==> src/rtl/pipe_stall_sink_if.sv <==
// Handshake bundle between the last upstream pipeff stage, the stall-generating sink
// and its valid/ready consumer.
interface pipe_stall_sink_if #(
  parameter int DATA = 32,
  parameter int SKID = 2
);
  localparam int CW = $clog2(SKID + 1);

  logic            in_valid;
  logic [DATA-1:0] in_data;
  logic            stall;
  logic            out_valid;
  logic [DATA-1:0] out_data;
  logic            out_ready;
  logic [CW-1:0]   count;

  modport slave (
    input  in_valid, in_data, out_ready,
    output stall, out_valid, out_data, count
  );

  modport master (
    output in_valid, in_data, out_ready,
    input  stall, out_valid, out_data, count
  );
endinterface

==> src/rtl/pipe_stall_sink.sv <==
// Pipeline sink: absorbs pipeff beats into a small circular FIFO and drives a purely
// registered stall back up the pipe, so out_ready never reaches stall combinationally.
module pipe_stall_sink #(
  parameter int DATA = 32,
  parameter int SKID = 2
) (
  input logic            clk,
  input logic            reset,
  input logic            flush,
  pipe_stall_sink_if.slave bus
);
  localparam int CW = $clog2(SKID + 1);
  localparam int PW = (SKID > 1) ? $clog2(SKID) : 1;

  logic [DATA-1:0] mem [SKID];
  logic [PW-1:0]   rd_ptr;
  logic [PW-1:0]   wr_ptr;
  logic [CW-1:0]   count_q;
  logic [CW-1:0]   count_next;
  logic            stall_q;
  logic            push;
  logic            pop;

  // Explicit wrap so depths that are not a power of two never index past the last entry.
  function automatic logic [PW-1:0] bump(input logic [PW-1:0] p);
    return (p == PW'(SKID - 1)) ? '0 : p + 1'b1;
  endfunction

  always_comb begin
    push       = bus.in_valid & ~stall_q;
    pop        = (count_q != '0) & bus.out_ready;
    count_next = count_q;
    if (push && !pop) begin
      count_next = count_q + 1'b1;
    end else if (pop && !push) begin
      count_next = count_q - 1'b1;
    end
  end

  always_ff @(posedge clk) begin
    if (reset || flush) begin
      count_q <= '0;
      rd_ptr  <= '0;
      wr_ptr  <= '0;
      stall_q <= 1'b0;
    end else begin
      count_q <= count_next;
      stall_q <= (count_next == CW'(SKID));
      if (push) begin
        wr_ptr <= bump(wr_ptr);
      end
      if (pop) begin
        rd_ptr <= bump(rd_ptr);
      end
    end
  end

  // Storage carries no reset; entries are only read once count says they are valid.
  always_ff @(posedge clk) begin
    if (push && !reset && !flush) begin
      mem[wr_ptr] <= bus.in_data;
    end
  end

  assign bus.stall     = stall_q;
  assign bus.out_valid = (count_q != '0);
  assign bus.out_data  = mem[rd_ptr];
  assign bus.count     = count_q;

  a_count_bound: assert property (@(posedge clk) disable iff (reset) count_q <= CW'(SKID));
  a_no_overflow: assert property (@(posedge clk) disable iff (reset) !(push && count_q == CW'(SKID)));
  a_no_underflow: assert property (@(posedge clk) disable iff (reset) !(pop && count_q == '0));
endmodule

==> src/flat_wrapper.sv <==
// flat-port wrapper written by rule: the top's interface ports become plain ports
module pipe_stall_sink_flat 
#(
  parameter int DATA = 32,
  parameter int SKID = 2
)
  (clk, reset, flush, bus_in_valid, bus_in_data, bus_out_ready, bus_stall, bus_out_valid, bus_out_data, bus_count);
  pipe_stall_sink_if #(.DATA(DATA), .SKID(SKID)) bus_i ();
  input logic clk;
  input logic reset;
  input logic flush;
  input wire logic [$bits(bus_i.in_valid)-1:0] bus_in_valid;
  input wire logic [$bits(bus_i.in_data)-1:0] bus_in_data;
  input wire logic [$bits(bus_i.out_ready)-1:0] bus_out_ready;
  output wire logic [$bits(bus_i.stall)-1:0] bus_stall;
  output wire logic [$bits(bus_i.out_valid)-1:0] bus_out_valid;
  output wire logic [$bits(bus_i.out_data)-1:0] bus_out_data;
  output wire logic [$bits(bus_i.count)-1:0] bus_count;
  assign bus_i.in_valid = bus_in_valid;
  assign bus_i.in_data = bus_in_data;
  assign bus_i.out_ready = bus_out_ready;
  assign bus_stall = bus_i.stall;
  assign bus_out_valid = bus_i.out_valid;
  assign bus_out_data = bus_i.out_data;
  assign bus_count = bus_i.count;
  pipe_stall_sink #(.DATA(DATA), .SKID(SKID)) u_core (.clk(clk), .reset(reset), .flush(flush), .bus(bus_i));
endmodule
==> config.mk <==
export PLATFORM = asap7
export DESIGN_NAME = pipe_stall_sink_flat
export DESIGN_NICKNAME = d
export VERILOG_FILES = /design/src/rtl/pipe_stall_sink_if.sv /design/src/rtl/pipe_stall_sink.sv /design/src/flat_wrapper.sv
export SDC_FILE = /design/constraint.sdc
export NUM_CORES = 1
export LEC_CHECK = 0
export CORE_MARGIN = 1
export CORE_UTILIZATION = 35
export CORNER = TC
export CTS_BUF_LIST = BUFx8_ASAP7_75t_R
export CTS_CLUSTER_DIAMETER = 8
export CTS_CLUSTER_SIZE = 40
export DETAILED_ROUTE_END_ITERATION = 12
export DONT_BUFFER_PORTS = 1
export PLACE_DENSITY_LB_ADDON = 0.15
export SETUP_SLACK_MARGIN = 15.0
export SYNTH_ARGS = -nofsm -noshare
export SYNTH_HDL_FRONTEND = slang
export SYNTH_SLANG_ARGS = --single-unit
==> constraint.sdc <==
# times in ps, capacitances in fF
create_clock -name clk -period 280 [get_ports clk]
set_input_delay 56 -clock clk [delete_from_list [all_inputs] [get_ports clk]]
set_output_delay 56 -clock clk [all_outputs]
set_load 2 [all_outputs]
==> impl_metrics.json, run 1 <==
{
  "status": "completed",
  "grt_pass1_vias": 2495,
  "min_path_type": "primary input to flip-flop",
  "place_congestion": 0.529,
  "m4_usage_pct": 3.79,
  "startpoint_type": "flip-flop",
  "worstReg2RegEnd": "u_core.mem[1][28]$_DFFE_PP_",
  "drt_pass1_iterations": 2,
  "avgSynthCellArea_um2": 0.130,
  "drt_iter0_drc": 48,
  "crit_type": "flip-flop to output pin",
  "ir_drop_mv": 4.13,
  "ys_seq_area_share_pct": 44.7,
  "clk_pin_slew_ps": 15,
  "power.internal_mw": 0.637,
  "min_to": "u_core.mem[0][6]$_DFFE_PP_",
  "p_seq_share_pct": 50.7,
  "yosysTopAreaCellShare_pct": 44.7,
  "grtUsagem3_pct": 7.90,
  "htreeDepth": 3,
  "drt-total-wl_um": 755,
  "die_x_um": 13.4,
  "switching_share_pct": 26.4,
  "dp_hpwl_um": 492,
  "crit_fanout": 8,
  "endpoint_kind": "output pin",
  "cts_buffer_depth": 2,
  "cts_buffers": 9,
  "drv_cap": 0,
  "cts_hold_buf": 0,
  "grt_pass1_wl_mm": 1.18,
  "cts-root-buf": "BUFx8",
  "drc": 0,
  "grt.total_usage_pct": 5.22,
  "synth_area_leaders": "DFFHQNx1 45%, OA21x2 15%, NAND2x1 13%, AO21x1 6.9%, NOR2x1 6.5%",
  "finalHoldViolCount": 0,
  "power.leakage_nw": 41.7,
  "fmaxAchievable_ghz": 3.78,
  "initial_utilization_pct": 35.4,
  "report.final.slew_viol_count": 0,
  "clock-skew-final_ps": 2.20,
  "clkSinkCount": 70,
  "gr-total-overflow": 0,
  "worstHoldStart": "bus_in_data[6]",
  "drt-vias-per-instance": 5.89,
  "yosys.cell_types.count": 19,
  "antenna_left": 0,
  "fin_nets": 386,
  "avgRoutedWirePerCell_um": 1.72,
  "power_frac_clock_pct": 26.3,
  "synth_nets": 388,
  "min_period_ps": 265,
  "r2r_slack_ps": 40,
  "power_density_mw_per_mm2": 17600,
  "postSynthCellCount": 351,
  "rsz0062_at_grt": "true",
  "diodes": 0,
  "fill_cells": 654,
  "tightestPinTransition_ps": 67.8,
  "chipHeight_um": 13.4,
  "portBuffers": 0,
  "tns_ps": 0,
  "reg2reg_depth": 5,
  "hold_path_depth": 1,
  "top_usage_layer": "M2",
  "critPathRequiredTime_ps": 224,
  "crit_arrival_ps": 209,
  "use_m2_pct": 11.5,
  "coreArea_um2": 129,
  "power.switching_mw": 0.229,
  "vias": 2582,
  "io_pins": 73,
  "clk_latency_ps": 52,
  "synth_top_area_cell": "DFFHQNx1",
  "r2r_start": "u_core.bus.stall$_SDFF_PP0_",
  "slew_headroom_pct": 78.8,
  "rows": 42,
  "ys_warn_count": 1,
  "grt_max_degree": 37,
  "setup_viol": 0,
  "ys_seq_elements": 70,
  "min_period_over_period_pct": 94.5,
  "layout-drive-gt1-share_pct": 29.7,
  "syn_to_final_growth_pct": 7.82,
  "netlist_area_um2": 45.7,
  "finalPower_mw": 0.866,
  "pwr-share-comb_pct": 23.0,
  "die_area_um2": 180,
  "cts_tree": "done"
}
[cells by family after synthesis]
group	count (synthesis)	share of synthesized area (%)
AO/OA/AOI/OAI	105	22.3
XOR/XNOR	2	0.702
AND/OR/NAND/NOR	114	22.2
buffers and inverters	60	10.1
flip-flops	70	44.7
[through the flow]
step	hold slack, ps	utilization (%)	instance area [um2]	std cells	setup WS [ps]
6_report	7.41	38.1	49.3	438	15.3
5_1_grt	3.79	38.1	49.3	438	7.99
4_1_cts	5.08	37.3	48.2	435	17.0
2_1_floorplan	63.8	-	45.7	351	56.6
3_5_place_dp	64.5	35.6	46.0	419	41.1
3_3_place_gp	64.4	35.6	46.0	419	43.2
[worst max path at each step]
stage	slack [ps]	end	cells after the start	startpoint
3_5_place_dp	41	u_core.mem[1][27]$_DFFE_PP_	5	u_core.bus.stall$_SDFF_PP0_
2_1_floorplan	57	u_core.mem[1][10]$_DFFE_PP_	6	u_core.bus.stall$_SDFF_PP0_
6_report	15	bus_out_data[31]	4	flip-flop
5_1_grt	8	bus_out_data[22]	3	flip-flop
3_3_place_gp	43	u_core.mem[1][26]$_DFFE_PP_	5	u_core.bus.stall$_SDFF_PP0_
4_1_cts	17	bus_out_data[4]	3	flip-flop
[area by class of cell]
cell class | count | area [um2] | area share (%)
clock buffers | 10 | 1.75 | 3.55
multi-input cells | 221 | 21.1 | 42.8
repair buffers | 9 | 1.60 | 3.26
inverters | 38 | 1.66 | 3.37
clock inverters | 6 | 0.292 | 0.592
flip-flops and latches | 70 | 20.4 | 41.5
well taps | 84 | 2.45 | 4.97
[critical path, cell delays in order, from the launching register on]
cell,delay [ps]
DFFHQNx2,64
BUFx6f,26
BUFx12f,20
NAND2x1,14
OA21x2,26
[Yosys cell counts (all sizes together)]
master,instances
AOI21,1
XNOR2,2
AND3,5
AND4,1
DFFHQN,70
OR4,2
AO21,36
NOR2,34
NAND2,67
INV,38
BUF,22
OA21,68
AND2,5
[power groups by stage]
| stage | sequential, mW | combinational (mW) | clock, mW |
|---|---|---|---|
| 2_1_floorplan | 0.442 | 0.190 | 0 |
| 3_3_place_gp | 0.446 | 0.195 | 0 |
| 3_5_place_dp | 0.445 | 0.196 | 0 |
| 4_1_cts | 0.437 | 0.198 | 0.235 |
| 5_1_grt | 0.443 | 0.212 | 0.244 |
| 6_report | 0.439 | 0.199 | 0.228 |
[cells in the final DEF, fill, tap and decap left out]
cell	instances
DFFHQNx1	69
OA21x2	68
NAND2x1	59
INVx1	42
AO21x1	36
NOR2x1	34
BUFx8	10
NAND2x2	8
BUFx6f	6
AND3x1	5
AND2x2	4
OR4x1	2
XNOR2x2	2
INVx2	2
BUFx12f	2
AND2x4	1
AOI21x1	1
AND4x1	1
DFFHQNx2	1
BUFx10	1
[metal layers]
layer / part of all wire [%] / wire (um)
M7: 0 / 0
M6: 0 / 0
M5: 6.5 / 49
M4: 13 / 98
M3: 38 / 285
M2: 43 / 321
[flip-flops by register name, summed over array words and instances, names as in the netlist, named ones only]
register / flops
u_core.mem: 64
u_core.bus.count: 2
u_core.bus.stall: 1
u_core.rd_ptr: 1
u_core.wr_ptr: 1
[repair_timing]
item / 4_1_cts / 5_1_grt
setup endpoints to repair: 32 / 28
setup buffers: 0 / 1
gates cloned: 0 / 2
gates resized for setup: 10 / 13
pin swaps: 0 / 1
No activity file was read; power rests on OpenSTA's default activity.
==> inputs of run 2 (changes only) <==
- CTS_BUF_LIST: BUFx8_ASAP7_75t_R -> BUFx16f_ASAP7_75t_R
==> run 2 against run 1 <==
Setup slack better by 8.1 ps. Wire length is 4.8% lower. Hold slack better by 7.1 ps. Critical endpoint is now bus_out_data[28].
==> impl_metrics.json, run 2 (synthesized netlist as in run 1, its figures left out) <==
{
  "status": "completed",
  "drv_cap": 0,
  "coreArea_um2": 129,
  "io_pins": 73,
  "power.leakage_nw": 41.8,
  "startpoint_type": "flip-flop",
  "final_cell_mix": "69 x DFFHQNx1, 68 x OA21x2, 66 x NAND2x1, 42 x INVx1, 36 x AO21x1",
  "fin_nets": 383,
  "power_density_mw_per_mm2": 19900,
  "rows": 42,
  "drc": 0,
  "power.switching_mw": 0.247,
  "htreeDepth": 3,
  "stdcell_count": 435,
  "ir_drop_mv": 4.97,
  "diodes": 0,
  "die_area_um2": 180,
  "largest_reg_flops": 64,
  "clk_pin_slew_ps": 10,
  "tightestPinTransition_ps": 69.9,
  "die_x_um": 13.4,
  "cts_tree": "done",
  "endpoint_kind": "output pin",
  "tns_ps": 0,
  "crit_type": "flip-flop to output pin",
  "grt_pass1_wl_mm": 1.18,
  "switching_share_pct": 25.2,
  "drt_pass1_iterations": 2,
  "grt_max_degree": 37,
  "largest_register": "u_core.mem",
  "initial_utilization_pct": 35.4,
  "layout-drive-gt1-share_pct": 27.1,
  "p_seq_share_pct": 44.7,
  "portBuffers": 0,
  "cts_buffer_depth": 2,
  "grt.total_usage_pct": 5.26,
  "cts_buffers": 9,
  "grt_pass1_vias": 2482,
  "dp_hpwl_um": 492,
  "crit_arrival_ps": 201,
  "slew_headroom_pct": 78.1,
  "final_common_cell": "DFFHQNx1",
  "syn_to_final_growth_pct": 8.20,
  "pwr-share-comb_pct": 19.9,
  "min_period_ps": 257,
  "drt-total-wl_um": 719,
  "cts_hold_buf": 0,
  "gr-total-overflow": 0,
  "critPathRequiredTime_ps": 224,
  "finalHoldViolCount": 0,
  "clock-skew-final_ps": 3.35,
  "chipHeight_um": 13.4,
  "clk_latency_ps": 46,
  "crit_fanout": 34,
  "dpl.cell_count": 419,
  "cts-root-buf": "BUFx16f",
  "setup_viol": 0,
  "drt_iter0_drc": 48,
  "clkSinkCount": 70,
  "vias": 2540,
  "min_path_type": "primary input to flip-flop",
  "min_period_over_period_pct": 91.7,
  "avgRoutedWirePerCell_um": 1.65,
  "place_congestion": 0.529,
  "drt-vias-per-instance": 5.84,
  "rsz0062_at_grt": "false",
  "fmaxAchievable_ghz": 3.90,
  "power.internal_mw": 0.736,
  "antenna_left": 0,
  "power_frac_clock_pct": 35.4,
  "report.final.slew_viol_count": 0
}
run 2: cell types whose count changed in the layout (fill, tap and decap cells not counted), sizes merged:
cell,change
BUF,-4
INV,+1
run 2: routing by layer:
metal	routed length, um	global-route usage (%)	up-vias	part of all wire (%)
M4	96	3.86	45	13
M6	0	0	0	0
M2	307	11.6	1272	43
M3	264	7.85	121	37
M1	-	-	1102	-
M5	51	3.25	0	7.1
M7	0	0	-	0
run 2: final timing paths:
path                                    start                           to  slack (ps)  cells past startpoint
setup / recovery                    flip-flop             bus_out_data[28]          23                      3
hold reg to reg   u_core.mem[1][12]$_DFFE_PP_  u_core.mem[1][12]$_DFFE_PP_          66                      2
setup reg to reg  u_core.bus.stall$_SDFF_PP0_  u_core.mem[1][28]$_DFFE_PP_          40                      5
hold / removal                 bus_in_data[6]   u_core.mem[0][6]$_DFFE_PP_          15                      1
run 2: through the flow:
stage               hold WS, ps  area [um2]  util [%]  power (mW)  setup slack (ps)
global placement           64.4        46.0      35.6       0.641              43.2
detailed placement         64.5        46.0      35.6       0.642              41.1
CTS                        12.3        49.3      38.1       0.993              14.0
floorplan                  63.8        45.7         -       0.632              56.6
finish                     14.5        49.4      38.3       0.983              23.4
global route               12.1        49.4      38.3        1.02              15.6
run 2: power by group through the flow:
stage	registers [mW]	clock network [mW]	logic, mW
after floorplan	0.442	0	0.190
after global placement	0.446	0	0.195
after detailed placement	0.445	0	0.196
after CTS	0.440	0.356	0.198
after global routing	0.443	0.367	0.208
final	0.439	0.348	0.196
run 2: worst max-delay path, stage by stage, from the launching register on:
cell and delay, ps:
DFFHQNx2 63, BUFx10 38, NAND2x1 17, OA21x2 27
run 2: timing repair:
action                     in CTS  in global routing
setup buffers                   0                  0
hold endpoints to repair        0                  0
resized for setup               6                  4
setup endpoints to repair      32                 26
run 2: area by class of cell:
class	count	area, um2
Timing Repair Buffer	6	0.991
Tap cell	84	2.45
Multi-Input combinational cell	221	20.7
Clock buffer	9	2.89
Sequential cell	70	20.4
Clock inverter	7	0.350
Inverter	38	1.66
Fill cell	648	79.8
==> inputs of run 3 (changes only) <==
- CORE_ASPECT_RATIO: not set -> 0.5
==> run 3 against run 2 <==
Utilization is 0.28 points higher. Register-to-register slack lost 10 ps. First-iteration DRC count is the same. Highest routed layer unchanged.
==> impl_metrics.json, run 3 (synthesized netlist as in run 1, its figures left out) <==
{
  "drv_cap": 0,
  "avgRoutedWirePerCell_um": 1.80,
  "final_cell_mix": "69 x DFFHQNx1, 68 x OA21x2, 65 x NAND2x1, 42 x INVx1, 36 x AO21x1",
  "use_m2_pct": 9.95,
  "finalPower_mw": 0.982,
  "clkSinkCount": 70,
  "syn_to_final_growth_pct": 6.29,
  "drt_iter0_drc": 48,
  "grt_max_degree": 65,
  "portBuffers": 0,
  "final_common_cell": "DFFHQNx1",
  "clock-skew-final_ps": 4.58,
  "slew_headroom_pct": 71.2,
  "chipHeight_um": 10.1,
  "path_cells": "BUFx16f -> NAND2x1 -> OA21x2",
  "crit_fanout": 64,
  "drt-total-wl_um": 732,
  "crit_path_max_incr_delay_ps": 62,
  "grt_pass1_wl_mm": 1.17,
  "cts_tree": "done",
  "min_period_over_period_pct": 94.8,
  "layout-drive-gt1-share_pct": 26.9,
  "rsz0062_at_grt": "true",
  "diodes": 0,
  "endpoint_kind": "output pin",
  "p_seq_share_pct": 44.8,
  "status": "completed",
  "min_period_ps": 265,
  "cts_buffer_depth": 2,
  "crit_type": "flip-flop to output pin",
  "top_usage_layer": "M2",
  "finalHoldViolCount": 0,
  "grt_pass1_vias": 2586,
  "cts_hold_buf": 0,
  "critPathRequiredTime_ps": 224,
  "grt.total_usage_pct": 5.14,
  "tightestPinTransition_ps": 92.0,
  "min_path_type": "primary input to flip-flop",
  "pwr-share-comb_pct": 20.0,
  "dp_hpwl_um": 503,
  "m4_usage_pct": 3.81,
  "startpoint_type": "flip-flop",
  "switching_share_pct": 25.1,
  "power.switching_mw": 0.247,
  "power_frac_clock_pct": 35.2,
  "io_pins": 73,
  "place_congestion": 0.531,
  "die_area_um2": 183,
  "worst-path-buf-inv": 1,
  "gr-total-overflow": 0,
  "drc": 0,
  "drt-vias-per-instance": 6.56,
  "ir_drop_mv": 5.24,
  "initial_utilization_pct": 36.3,
  "crit_arrival_ps": 209,
  "power_density_mw_per_mm2": 20200,
  "largest_register": "u_core.mem",
  "clk_latency_ps": 47,
  "crit_family": "flip-flops",
  "drt_pass1_iterations": 2,
  "htreeDepth": 3,
  "cts-root-buf": "BUFx16f",
  "rows": 29,
  "setup_viol": 0,
  "power.internal_mw": 0.735,
  "cts_setup_buffers": 0,
  "grtUsagem3_pct": 8.90,
  "fmaxAchievable_ghz": 3.77,
  "tns_ps": 0,
  "die_x_um": 18.2,
  "report.final.slew_viol_count": 0,
  "fin_nets": 381,
  "largest_reg_flops": 64,
  "power.leakage_nw": 41.5,
  "clk_pin_slew_ps": 11,
  "cts_buffers": 9,
  "coreArea_um2": 126,
  "critPathSlowestCell": "DFFHQNx2",
  "vias": 2670,
  "antenna_left": 0
}
[run 3: changes by cell type in the layout (fill, tap and decap cells not counted), sizes merged]
| cell | delta |
|---|---|
| BUF | -2 |
[run 3: through the flow]
| stage | cells | setup slack (ps) | utilization [%] | instance area, um2 | hold WS (ps) |
|---|---|---|---|---|---|
| after floorplan | 351 | 56.6 | - | 45.7 | 63.8 |
| after global placement | 391 | 42.7 | 35.8 | 45.1 | 64.4 |
| after detailed placement | 391 | 37.4 | 35.8 | 45.1 | 64.6 |
| after CTS | 407 | 16.1 | 38.5 | 48.5 | 11.5 |
| after global routing | 407 | 3.79 | 38.5 | 48.6 | 12.1 |
| final | 407 | 14.6 | 38.5 | 48.6 | 14.1 |
[run 3: repair_timing]
item                                    CTS  global route
endpoints found under the setup margin   32            23
resized for setup                         4             1
pin swaps                                 0             0
[run 3: layout make-up]
class / count / area, um2
Timing Repair Buffer: 4 / 0.816
Inverter: 38 / 1.66
Clock buffer: 9 / 2.89
Tap cell: 58 / 1.69
Clock inverter: 7 / 0.350
Sequential cell: 70 / 20.4
Multi-Input combinational cell: 221 / 20.7
Fill cell: 605 / 77.4
[run 3: power by group through the flow]
stage	Combinational, mW	Clock (mW)	Sequential, mW
CTS	0.199	0.352	0.440
detailed placement	0.197	0	0.446
global route	0.208	0.363	0.444
finish	0.196	0.346	0.440
floorplan	0.190	0	0.442
global placement	0.195	0	0.445
[run 3: per-layer routing]
layer	wire (um)	part of all wire (%)
M6	0	0
M7	0	0
M4	82	11
M3	306	42
M5	67	9.2
M2	275	38
[run 3: path summary, 6_finish.rpt]
check | from | to | slack, ps | cells past startpoint
worst max-delay path | flip-flop | bus_out_data[28] | 15 | 3
worst min-delay path | bus_in_data[2] | u_core.mem[0][2]$_DFFE_PP_ | 14 | 1
worst min register to register | u_core.mem[1][22]$_DFFE_PP_ | u_core.mem[1][22]$_DFFE_PP_ | 66 | 2
worst max register to register | u_core.bus.stall$_SDFF_PP0_ | u_core.mem[1][22]$_DFFE_PP_ | 29 | 5
